[config.mk]
export PLATFORM = asap7
export DESIGN_NAME = modbus_rtu_tx
export DESIGN_NICKNAME = d
export VERILOG_FILES = /design/src/rtl/modbus_rtu_tx.sv
export SDC_FILE = /design/constraint.sdc
export NUM_CORES = 1
export LEC_CHECK = 0
export BUFFER_PORTS_ARGS = -buffer_cell BUFx2_ASAP7_75t_R
export CAP_MARGIN = 30
export CORE_MARGIN = 1
export CORE_UTILIZATION = 55
export CORNER = BC
export CTS_CLUSTER_DIAMETER = 8
export DETAILED_ROUTE_END_ITERATION = 7
export PLACE_DENSITY = 0.76
export SYNTH_ARGS = -nofsm -noshare
export SYNTH_HDL_FRONTEND = slang
export SYNTH_SLANG_ARGS = --single-unit
export TNS_END_PERCENT = 20
[constraint.sdc]
# times in ps, capacitances in fF
create_clock -name clk -period 260 [get_ports clk]
set_input_delay 52 -clock clk [delete_from_list [all_inputs] [get_ports clk]]
set_output_delay 52 -clock clk [all_outputs]
set_load 2 [all_outputs]
[src/rtl/modbus_rtu_tx.sv]
`default_nettype none
// ============================================================================
// modbus_rtu_tx : Modbus RTU frame serializer; appends CRC-16, enforces silence
// Revision      : 1.0
// ============================================================================
module modbus_rtu_tx #(
   parameter int SILENCE_CYCLES = 40,
   parameter int MAX_PAYLOAD    = 254
) (
   input  logic       clk,
   input  logic       rst,
   input  logic [7:0] inData,
   input  logic       inValid,
   input  logic       inLast,
   output logic       inReady,
   output logic [7:0] outData,
   output logic       outReq,
   input  logic       outAck,
   output logic       busy,
   output logic       overflow
);
   localparam int         GAP_W   = (SILENCE_CYCLES > 1) ? $clog2(SILENCE_CYCLES) : 1;
   localparam logic [GAP_W-1:0] GAP_END = GAP_W'(SILENCE_CYCLES - 1);
   localparam logic [7:0] MAX_CNT = 8'(MAX_PAYLOAD);

   typedef enum logic [2:0] {
      IDLE   = 3'd0,
      DATA   = 3'd1,
      CRC_LO = 3'd2,
      CRC_HI = 3'd3,
      GAP    = 3'd4
   } state_t;

   state_t           state_q, state_d;
   logic [7:0]       data_q, data_d;
   logic             req_q, req_d;
   logic [15:0]      crc_q, crc_d;
   logic [7:0]       cnt_q, cnt_d;
   logic [GAP_W-1:0] gap_q, gap_d;
   logic             last_q, last_d;
   logic             ovf_q, ovf_d;
   logic             ready;
   logic             accept;
   logic             is_last;
   logic [7:0]       cnt_next;

   function automatic logic [15:0] crc16_byte(input logic [15:0] crc, input logic [7:0] b);
      logic [15:0] c;
      c = crc ^ {8'h00, b};
      for (int i = 0; i < 8; i++) begin
         c = c[0] ? ((c >> 1) ^ 16'hA001) : (c >> 1);
      end
      return c;
   endfunction

   always_comb begin
      ready = 1'b0;
      if (state_q == IDLE) begin
         ready = 1'b1;
      end else if (state_q == DATA) begin
         ready = !req_q && !last_q;
      end
   end

   assign inReady  = rst & ready;
   assign accept   = inValid & inReady;
   assign cnt_next = cnt_q + 8'd1;
   // Reaching the payload limit closes the frame even without inLast.
   assign is_last  = inLast || (cnt_next == MAX_CNT);

   always_comb begin
      state_d = state_q;
      data_d  = data_q;
      req_d   = req_q;
      crc_d   = crc_q;
      cnt_d   = cnt_q;
      gap_d   = gap_q;
      last_d  = last_q;
      ovf_d   = 1'b0;
      if (accept) begin
         state_d = DATA;
         data_d  = inData;
         req_d   = 1'b1;
         cnt_d   = cnt_next;
         last_d  = is_last;
         crc_d   = crc16_byte(crc_q, inData);
         ovf_d   = (cnt_next == MAX_CNT) && !inLast;
      end
      case (state_q)
         DATA: begin
            if (req_q && outAck) begin
               req_d = 1'b0;
               if (last_q) begin
                  state_d = CRC_LO;
               end
            end
         end
         // Each CRC byte is raised one cycle after the previous ack, like payload.
         CRC_LO: begin
            if (!req_q) begin
               req_d  = 1'b1;
               data_d = crc_q[7:0];
            end else if (outAck) begin
               req_d   = 1'b0;
               state_d = CRC_HI;
            end
         end
         CRC_HI: begin
            if (!req_q) begin
               req_d  = 1'b1;
               data_d = crc_q[15:8];
            end else if (outAck) begin
               req_d   = 1'b0;
               gap_d   = '0;
               state_d = GAP;
            end
         end
         GAP: begin
            gap_d = gap_q + GAP_W'(1);
            if (gap_q == GAP_END) begin
               state_d = IDLE;
               gap_d   = '0;
               crc_d   = 16'hFFFF;
               cnt_d   = 8'd0;
               last_d  = 1'b0;
            end
         end
         default: ;
      endcase
   end

   always_ff @(posedge clk) begin
      if (!rst) begin
         state_q <= IDLE;
         data_q  <= 8'h00;
         req_q   <= 1'b0;
         crc_q   <= 16'hFFFF;
         cnt_q   <= 8'd0;
         gap_q   <= '0;
         last_q  <= 1'b0;
         ovf_q   <= 1'b0;
      end else begin
         state_q <= state_d;
         data_q  <= data_d;
         req_q   <= req_d;
         crc_q   <= crc_d;
         cnt_q   <= cnt_d;
         gap_q   <= gap_d;
         last_q  <= last_d;
         ovf_q   <= ovf_d;
      end
   end

   assign outData  = data_q;
   assign outReq   = rst & req_q;
   assign busy     = rst & (state_q != IDLE);
   assign overflow = rst & ovf_q;

endmodule
`default_nettype wire

Word-level counts from Yosys, hierarchy flattened:

Cells that the tools add are included.

* register bits: 44
* bits of input ports: 13
* output and inout bits: 12
* word-level logic and storage cells: 86

* add/sub/neg operators: 2
* equal/unequal tests: 8
* mux-type cells: 41
* bitwise logic cells: 14
* reductions and logical operators: 13

Operators by type and width (number)
* $mux W16: 11
* $mux W8: 6
* $mux W3: 8
* $not A2 Y3: 8
* $mux W6: 3
* $pmux W8 S2: 1
* $xor A16 B8 Y16: 1
* $pmux W3 S4: 1
* $pmux W6 S2: 1
* $mux W1: 9
* $add A8 B1 Y8 const B: 1
* $eq A8 B8 Y1 const B: 1
* $add A6 B1 Y6 const B: 1
* $eq A3 B2 Y1 const B: 2
* $eq A6 B6 Y1 const B: 1
* $and A1 B1 Y1: 5
* $ne A2 B2 Y1 const B: 2
* $eq A3 B1 Y1 const B: 1
* $eq A3 B3 Y1 const B: 1
* $logic_and A1 B1 Y1: 3
* $logic_not A1 Y1: 3
* $logic_not A3 Y1: 1
* $reduce_and A3 Y1: 1
* $reduce_bool A3 Y1: 1
* other kinds (5): 5

Longest topological paths before layout:

Gate-level depths: netlist (run 1).

* depth after elaboration: 20
* gate-level depth with buffers: 8

Least setup slack after synthesis (run 1):

OpenSTA, ideal clock, no wires.

* kind: register -> register
* start: register state_q[0]
* end: register cnt_q[5]
* arrival: 189.6 ps
* required time: 245.0 ps
* path slack: 55.3 ps
* cell stages (with the launch flop): 9
* path buffers: 2
* cell sequence: DFFHQNx1 -> BUFx4f -> AO21x1 -> AND4x2 -> NAND2x2 -> BUFx4f -> OR3x1 -> XOR2x2 -> AND2x2

* longest elaborated chain between the ends: 8
* elaborated cells between the ends (all ways): 10
* those cells by class: eq/ne (2); mux (5); bitwise (2); reduce/logical (1)

Ends and longest elaborated chain
* start: declaration: line 34 `state_t state_q, state_d;`
* start signal: assignment: line 143 `state_q <= state_d;`
* $eq A3 B1 Y1: line 60 `end else if (state_q == DATA) begin`
* $mux W1: line 60
* $mux W1: line 58 `if (state_q == IDLE) begin`
* $and A1 B1 Y1: line 65 `assign inReady = rst & ready;`
* $and A1 B1 Y1: line 66 `assign accept = inValid & inReady;`
* $mux W8: line 80 `if (accept) begin`
* $mux W8: line 120 `if (gap_q == GAP_END) begin`
* $mux W8 *: line 89 `case (state_q)`
* end signal: assignment: line 147 `cnt_q <= cnt_d;`
* end: declaration: line 38 `logic [7:0] cnt_q, cnt_d;`

Every way passes the cells marked *; elsewhere a longest branch is shown, timed or not.
A chain may end at the register's enable or synchronous reset.

Worst setup path in the final report (run 1):

* start: register state_q[0]
* end: output port inReady

* longest elaborated chain between the ends: 4
* elaborated cells between the ends (all ways): 5
* those cells by class: eq/ne (1); mux (2); bitwise (1); reduce/logical (1)

Ends and longest elaborated chain
* $eq A3 B1 Y1: line 60
* $mux W1: line 60
* $mux W1 *: line 58
* $and A1 B1 Y1 *: line 65
* end: declaration: line 15 `output logic inReady,`

Marks and branches as above.

==> results_dict.tcl, run 1 <==
set metrics [dict create \
    outcome "finished, final reports clean" \
    grt_start_max_net_pins 25 \
    rows 29 \
    yosysSeqAreaShare_pct 36.0 \
    grt_overflow 0 \
    powerDensity_nw_per_um2 16200 \
    cts_tree "built" \
    fin_crit_ps 225 \
    synth.cell_area_um2 35.6 \
    initial_core_util_pct 56.9 \
    cts_resized 0 \
    first_global_vias 2246 \
    chipHeight_um 10.0 \
    synthDistinctLibCells 25 \
    die_width_um 10.0 \
    root_buffer "BUFx2" \
    wl_per_cell_um 1.62 \
    setup_tns_ps 0 \
    setup_slack_ps 35.5 \
    fin_crit_sh_pct 86.3 \
    postSynthAreaPerCell_um2 0.125 \
    drtPass1Iterations 3 \
    clkLatencyLatePin_ps 41 \
    cts.path.max_buffers 2 \
    arrival_ps 173 \
    reg2reg_slack_ps 45 \
    p_leak_nw 26.0 \
    crit_fanout 9 \
    worstRegToRegCells 5 \
    syn-num-nets 298 \
    finalPower_uw 626 \
    rsz0062_at_grt "false" \
    cts_buffers 5 \
    place_area_um2 38.2 \
    vias_per_cell 6.75 \
    drt_iter0_markers 74 \
    synth-seq-cells 44 \
    ant_nets 0 \
    netlist_instances 285 \
    required_ps 208 \
    critPathCapture "inReady" \
    cts.sinks 44 \
    drcViolationCount 0 \
    synth_area_leader_cell "DFFHQNx1" \
    yosysWarningCount 1 \
    fin_area_um2 38.7 \
    startpoint "state_q[0]" \
    grt_pass1_wl_um 981 \
    pre_cts_slack_ps 44.8 \
    end_kind "output port" \
    finalHoldViolations 0 \
    setup_viol 0 \
    io_pins 25 \
    coreArea_um2 62.6 \
    syn2layout_area_growth_pct 8.60 \
    drive_gt1_share_pct 37.5 \
    synthTopCellsByArea "DFFHQNx1 (36%), XNOR2x2 (9.5%), AO21x1 (8.6%)" \
    relSlewSlack_pct 67.5 \
    r2r_start "gap_q[0]" \
    tightest_slew_ps 104 \
    grt_usage_pct 7.43 \
    n_antenna_cell 0 \
    cap_violations 0 \
    ir_drop_uv 4710 \
    holdBufCountCts 0 \
    portBuffers 24 \
    die-area_um2 101 \
    finalNetCount 317 \
    dp_hpwl_um 414 \
    maxSlewViolCount 0 \
    wl_um 587 \
    num_vias 2445 \
    finalWeightedCongestion 0.516 \
    clk_pin_slew_worst_paths_ps 30 \
    synth_ff_type "DFFHQNx1" \
    fillCellCount 363 \
    cts-htree-levels 2 \
    hold_ws_ps 23.3 \
    min_path_type "in -> reg" \
    yosys-top-cells-count "DFFHQNx1 (44), AO21x1 (35), INVx1 (29)" \
    postCtsSetupBuffers 0 \
    fin_skew_ps 4.16 \
    fmax_mhz 4450 \
    crit_type "reg -> out" \
    synthDominantCellAreaShare_pct 36.0 \
    yosysMostFrequentCell "DFFHQNx1" \
    cp-start-kind "flip-flop" \
    synth-async-reset-ratio_pct 0 \
    rr_endpoint "crc_q[14]" \
]
==> through the flow <==
step	cells	util [%]
2_1_floorplan	285	-
4_1_cts	362	61.8
6_report	362	61.8
3_5_place_dp	355	61.0
3_3_place_gp	355	61.0
5_1_grt	362	61.8
==> layout make-up <==
| class | instances | area, µm² | area share (%) |
|---|---|---|---|
| multi-input cells | 194 | 20.1 | 52.0 |
| flip-flops and latches | 44 | 12.8 | 33.2 |
| repair buffers | 30 | 2.27 | 5.88 |
| well taps | 58 | 1.69 | 4.37 |
| inverters | 29 | 1.27 | 3.28 |
| clock buffers | 5 | 0.365 | 0.942 |
| clock inverters | 2 | 0.146 | 0.377 |
==> registers in the layout, indices dropped and copies added, names as in the netlist <==
register and count:
cnt_q 8, crc_q 16, gap_q 6, last_q 1
outData 8, ovf_q 1, req_q 1, state_q 3
==> worst min-delay path by stage <==
stage / start / end / cells past startpoint
3_3_place_gp: cnt_q[4] / cnt_q[4] / 2
2_1_floorplan: cnt_q[4] / cnt_q[4] / 2
5_1_grt: inLast / ovf_q / 3
6_report: inLast / ovf_q / 3
4_1_cts: inLast / ovf_q / 3
3_5_place_dp: cnt_q[4] / cnt_q[4] / 2
==> power by group <==
group          leakage, nW  switching [mW]  internal [mW]  total [mW]
Combinational         19.1          0.0846          0.130       0.215
Clock                0.315          0.0840         0.0307       0.115
Sequential            6.65          0.0149          0.281       0.296
==> layer usage <==
layer / part of all wire, % / vias to the layer above / track usage [%] / wire length, µm
M4: 8.7 / 23 / 2.53 / 51
M2: 42 / 1307 / 17.5 / 245
M5: 2.9 / 0 / 2.21 / 17
M1: - / 993 / - / -
M3: 46 / 122 / 14.0 / 272
M7: 0 / - / 0 / 0
M6: 0 / 0 / 0 / 0
==> layout by cell type (no fill, tap or decap), types with 13 or more instances in the layout <==
cell,instances
OA21x2,16
DFFHQNx1,44
AO21x1,35
AND3x1,28
NAND2x1,25
INVx1,29
XNOR2x2,21
BUFx2,29
AND2x2,18
OA211x2,13
==> critical path, cell delays in order, from the launching register on <==
cell and delay [ps]:
DFFHQNx1 52, AO21x1 16, AND4x2 39, BUFx2 22
==> cells by family after synthesis <==
family | Yosys count | synth area share, %
flops | 44 | 36.0
buf+inv | 47 | 7.53
simple gates | 93 | 23.6
xor+xnor | 26 | 11.7
compound gates | 75 | 21.1
No activity file was read; power rests on OpenSTA's default activity.
==> run 2: changes to the inputs <==
--- a/config.mk
+++ b/config.mk
@@ -5,6 +5,7 @@
 export SDC_FILE = /design/constraint.sdc
 export NUM_CORES = 1
 export LEC_CHECK = 0
+export ABC_AREA = 1
 export BUFFER_PORTS_ARGS = -buffer_cell BUFx2_ASAP7_75t_R
 export CAP_MARGIN = 30
 export CORE_MARGIN = 1
==> constraint.sdc (replaced) <==
# times in ps, capacitances in fF
create_clock -name clk -period 260 [get_ports clk]
set_input_delay 52 -clock clk [delete_from_list [all_inputs] [get_ports clk]]
set_output_delay 52 -clock clk [all_outputs]
set_load 1 [all_outputs]
==> run 2 against run 1 <==
  * Die area is 4.3% higher
  * Design area rose by 7.2%
  * Critical path depth grew 5
  * Total power increased by 2.1%
  * Fmax increased by 0.88%
  * First-iteration DRC count decreased by 12%
  * Setup slack improved by 2.0 ps
  * Clock power grew 25%
  * Synthesized cell count is 6.7% higher
  * Register-to-register slack worse by 8 ps
  * Clock-buffer cell count rose by 2
  * Critical path type is now reg -> reg
  * Critical endpoint is now outData[1]
  * Largest power group unchanged
==> results_dict.tcl, run 2 <==
set metrics [dict create \
    ant_nets 0 \
    n_antenna_cell 0 \
    fin_skew_ps 3.86 \
    top_layer "M5" \
    finalHoldViolations 0 \
    power.share.clock_pct 22.6 \
    chipHeight_um 10.3 \
    place_area_um2 40.7 \
    layout_common_cells "INVx1 (52), DFFHQNx1 (44), AO21x1 (32)" \
    p_sw_share_pct 32.4 \
    setup_viol 0 \
    ir_drop_uv 3860 \
    finalNetCount 344 \
    wl_um 630 \
    required_ps 294 \
    netlist_instances 304 \
    cts.sinks 44 \
    vias_per_cell 6.48 \
    dp_hpwl_um 468 \
    yosysWarningCount 1 \
    num_vias 2539 \
    drive_gt1_share_pct 30.1 \
    finalWeightedCongestion 0.568 \
    yosysMostFrequentCell "INVx1" \
    layout_commonest_cell "INVx1" \
    yosysSeqAreaShare_pct 34.2 \
    fillCellCount 365 \
    grt_usage_pct 7.54 \
    finalPower_uw 639 \
    p_seq_share_pct 44.6 \
    grt_pass1_wl_mm 1.07 \
    cts.path.max_buffers 2 \
    synthDistinctLibCells 33 \
    cts_tree "built" \
    end_kind "flip-flop" \
    root_buffer "BUFx2" \
    holdBufCountCts 0 \
    rsz0062_at_grt "false" \
    portBuffers 24 \
    initial_core_util_pct 56.5 \
    syn2layout_area_growth_pct 10.4 \
    cpPeakStageDelay_ps 51 \
    synth_ff_type "DFFHQNx1" \
    maxSlewViolCount 0 \
    tightest_slew_ps 78.3 \
    m3_length_um 314 \
    wl_m2_um 262 \
    grt_start_max_net_pins 36 \
    m4WireLength_um 35 \
    postCtsSetupBuffers 0 \
    outcome "finished, final reports clean" \
    yosys-top-cells-count "INVx1 (52), DFFHQNx1 (44), AO21x1 (32)" \
    setup_tns_ps 0 \
    cp_cell_sequence "AND2x2 > OA211x2 > NAND2x1 > NOR2x2 > INVx4 > OAI21x1 > AOI21x1 > OA21x2" \
    crit_fanout 35 \
    cp-start-kind "flip-flop" \
    fmax_mhz 4490 \
    intPower_uw 432 \
    drcViolationCount 0 \
    powerDensity_nw_per_um2 15400 \
    comb_power_share_pct 32.8 \
    die_width_um 10.3 \
    hold_ws_ps 26.5 \
    grt_overflow 0 \
    fin_crit_sh_pct 85.6 \
    largest-register "crc_q" \
    fin_crit_ps 223 \
    synthDominantCellAreaShare_pct 34.2 \
    drt_iter0_markers 65 \
    synth-async-reset-ratio_pct 0 \
    p_leak_nw 25.6 \
    fin_area_um2 41.5 \
    cap_violations 0 \
    coreArea_um2 66.5 \
    rows 30 \
    postSynthAreaPerCell_um2 0.123 \
    largest_register_ff_count 16 \
    syn-num-nets 317 \
    synthTopCellsByArea "DFFHQNx1 (34%), AO21x1 (7.5%), INVx1 (6.1%)" \
    cts_buffers 5 \
    synth-seq-cells 44 \
    cts-htree-levels 2 \
    min_path_type "in -> reg" \
    clk_pin_slew_worst_paths_ps 29 \
    relSlewSlack_pct 75.5 \
    first_global_vias 2418 \
    p_switching_uw 207 \
    die-area_um2 105 \
    clkLatencyLatePin_ps 41 \
    crit_slowest_cell "DFFHQNx1" \
    drtPass1Iterations 3 \
    synth.cell_area_um2 37.5 \
    cts_resized 0 \
    synth_area_leader_cell "DFFHQNx1" \
    crit_type "reg -> reg" \
    io_pins 25 \
    wl_per_cell_um 1.61 \
    arrival_ps 256 \
]
==> run 2: changes by cell type after synthesis, sizes merged, moves of 4 or more <==
cell   before  now
AND3       29   17
AND2       18   11
INV        29   56
OR3         8    0
XNOR2      21    3
AOI21       6   12
OAI21       4   14
XOR2        5   18
AO22        0    6
AND4        4    0
NOR2        1   18
NAND2      26   22
BUF        18   10
OA211      13    6
==> run 2: layout make-up <==
class	count	area [µm²]	share of cell area [%]
multi-input cells	194	21.3	51.4
flip-flops and latches	44	12.8	31.0
inverters	56	2.55	6.16
repair buffers	30	2.27	5.49
well taps	60	1.75	4.22
clock buffers	7	0.671	1.62
clock inverters	1	0.0729	0.176
==> run 2: cell families (layout without fill, tap and decap cells) <==
logic type | count (synthesis) | count (layout) | synth area share (%)
flip-flops | 44 | 44 | 34.2
XOR/XNOR | 21 | 21 | 9.17
AND/OR/NAND/NOR | 74 | 74 | 18.5
buffers and inverters | 66 | 94 | 9.09
AO/OA/AOI/OAI | 99 | 99 | 29.0
==> run 2: layer usage <==
| layer | GRT usage (%) | up-vias |
|---|---|---|
| M7 | 0 | - |
| M6 | 0 | 0 |
| M5 | 2.18 | 0 |
| M4 | 1.72 | 21 |
| M3 | 15.2 | 87 |
| M2 | 17.5 | 1386 |
| M1 | - | 1045 |
==> run 2: final timing paths <==
kind                            slack [ps]     start          to  depth (start not counted)
worst max register to register          37    last_q  outData[1]                          8
worst max-delay path                    37    last_q  outData[1]                          8
worst min register to register          43  cnt_q[3]    cnt_q[3]                          1
worst min-delay path                    27    inLast       ovf_q                          3
==> run 2: through the flow <==
step	util (%)	instances	setup WS, ps
after global placement	61.2	384	33.4
after floorplan	-	304	55.7
after global routing	62.3	392	28.7
after detailed placement	61.2	384	31.2
final	62.3	392	37.5
after CTS	62.3	392	35.8
==> run 2: power by group through the flow <==
stage | Combinational [mW] | Clock, mW | Sequential [mW]
final | 0.209 | 0.144 | 0.285
after global routing | 0.219 | 0.154 | 0.286
after CTS | 0.210 | 0.147 | 0.285
after detailed placement | 0.209 | 0 | 0.295
after global placement | 0.207 | 0 | 0.295
after floorplan | 0.185 | 0 | 0.294
==> run 2: worst max-delay path, delay by kind of cell (launching register included) <==
kind	cells	cell delay [ps]
flip-flops	1	51
AND/OR/NAND/NOR	3	55
buffers and inverters	1	29
AO/OA/AOI/OAI	4	67
==> run 3: changes to the inputs <==
--- a/config.mk
+++ b/config.mk
@@ -8,12 +8,13 @@
 export ABC_AREA = 1
 export BUFFER_PORTS_ARGS = -buffer_cell BUFx2_ASAP7_75t_R
 export CAP_MARGIN = 30
+export CORE_ASPECT_RATIO = 1.2
 export CORE_MARGIN = 1
-export CORE_UTILIZATION = 55
+export CORE_UTILIZATION = 50
 export CORNER = BC
 export CTS_CLUSTER_DIAMETER = 8
 export DETAILED_ROUTE_END_ITERATION = 7
-export PLACE_DENSITY = 0.76
+export PLACE_DENSITY = 0.71
 export SYNTH_ARGS = -nofsm -noshare
 export SYNTH_HDL_FRONTEND = slang
 export SYNTH_SLANG_ARGS = --single-unit
==> run 3 against run 2 <==
  * Clock-buffer cell count is the same
  * First-iteration DRC count shrank 25%
  * Register-to-register slack is essentially flat
  * Final cell count grew 1.8%
  * Hold slack gained 0.70 ps
  * Design area grew 0.35%
  * Combinational power is essentially flat
  * Largest power group unchanged
==> results_dict.tcl, run 3 (synthesis gave the netlist of run 2 again) <==
set metrics [dict create \
    fin_skew_ps 3.63 \
    fin_crit_ps 223 \
    clkLatencyLatePin_ps 40 \
    maxSlewViolCount 0 \
    setup_viol 0 \
    layout_common_cells "INVx1 (52), DFFHQNx1 (44), AO21x1 (32)" \
    n_antenna_cell 0 \
    cts-htree-levels 2 \
    root_buffer "BUFx2" \
    fin_crit_sh_pct 85.8 \
    grt_pass1_wl_mm 1.04 \
    drcViolationCount 0 \
    portBuffers 24 \
    layout.cells.non_filler 399 \
    first_global_vias 2421 \
    finalNetCount 344 \
    die_width_um 9.91 \
    layout_commonest_cell "INVx1" \
    largest-register "crc_q" \
    finalWeightedCongestion 0.568 \
    wl_um 613 \
    cap_violations 0 \
    setup_tns_ps 0 \
    drtPass1Iterations 3 \
    cp_cell_sequence "AND2x2 > OA211x2 > NAND2x1 > INVx1 > BUFx2" \
    p_leak_nw 25.5 \
    min_to "ovf_q" \
    num_vias 2527 \
    arrival_ps 171 \
    grt_usage_pct 6.86 \
    fmax_mhz 4480 \
    cts_buffers 5 \
    crit_fanout 4 \
    min-delay-start "inLast" \
    cts_resized 0 \
    holdBufCountCts 0 \
    drt_iter0_markers 49 \
    min_path_type "in -> reg" \
    grt_overflow 0 \
    vias_per_cell 6.33 \
    cts.sinks 44 \
    intPower_uw 417 \
    dp_cells 392 \
    coreArea_um2 72.4 \
    rows 34 \
    cts.path.max_buffers 2 \
    hold-path-cell-count 3 \
    outcome "finished, final reports clean" \
    rsz0062_at_grt "false" \
    syn2layout_area_growth_pct 10.8 \
    ant_nets 0 \
    worstRegToRegCells 8 \
    rr_endpoint "outData[4]" \
    largest_register_ff_count 16 \
    ir_drop_uv 4070 \
    relSlewSlack_pct 74.8 \
    tightest_slew_ps 80.5 \
    p_seq_share_pct 45.8 \
    clk_pin_slew_worst_paths_ps 29 \
    power.share.clock_pct 20.5 \
    r2r_start "last_q" \
    p_sw_share_pct 32.7 \
    powerDensity_nw_per_um2 14900 \
    finalPower_uw 620 \
    comb_power_share_pct 33.7 \
    required_ps 208 \
    die-area_um2 114 \
    finalHoldViolations 0 \
    cpPeakStageDelay_ps 51 \
    cts_tree "built" \
    reg2reg_slack_ps 38 \
    drive_gt1_share_pct 29.9 \
    dp_hpwl_um 446 \
    postCtsSetupBuffers 0 \
    crit_slowest_cell "DFFHQNx1" \
    grt_start_max_net_pins 36 \
    initial_core_util_pct 51.9 \
    chipHeight_um 11.5 \
    io_pins 25 \
    crit_type "reg -> out" \
    cp-start-kind "flip-flop" \
    wl_per_cell_um 1.54 \
    p_switching_uw 203 \
    end_kind "output port" \
]
[run 3: cell type report]
type | count | area [µm²]
fill | 396 | 30.8
multi-input combinational | 194 | 21.3
sequential | 44 | 12.8
inverter | 56 | 2.55
timing repair buffer | 30 | 2.33
tap | 68 | 1.98
clock buffer | 7 | 0.598
[run 3: worst max-delay path by stage]
stage,start,to,slack [ps],cells past startpoint
2_1_floorplan,req_q,outData[6],56,9
3_3_place_gp,inData[0],crc_q[0],33,9
3_5_place_dp,inData[0],crc_q[0],31,9
4_1_cts,last_q,inReady,35,5
5_1_grt,last_q,inReady,29,5
6_report,last_q,inReady,37,5
[run 3: worst max-delay path: cells and delay by family, from the launching register on]
family / cells / cell delay [ps]
compound gates: 1 / 22
simple gates: 2 / 36
flops: 1 / 51
buf+inv: 2 / 21
[run 3: power by group through the flow]
stage	Combinational [mW]	Sequential, mW	Clock, mW
2_1_floorplan	0.185	0.294	0
3_3_place_gp	0.208	0.295	0
3_5_place_dp	0.209	0.295	0
4_1_cts	0.210	0.285	0.129
5_1_grt	0.219	0.285	0.136
6_report	0.209	0.284	0.127
[run 3: per-stage QoR]
stage                     cell area, µm²  setup WS, ps  hold slack, ps  utilization (%)
after detailed placement            41.0          30.7            42.4             56.6
after global placement              41.0          33.0            41.8             56.6
final                               41.6          36.8            27.2             57.5
after global routing                41.6          29.0            25.6             57.5
after floorplan                     37.5          55.7            40.4                -
after CTS                           41.6          35.0            26.0             57.5
[run 3: routing by layer]
metal  vias up  part of all wire [%]  routed length [µm]  track usage (%)
M3         117                    48                 292             13.6
M5           0                   2.9                  18             2.21
M1        1043                     -                   -                -
M7           -                     0                   0                0
M4          18                   7.0                  43             1.72
M6           0                     0                   0                0
M2        1349                    42                 258             15.9
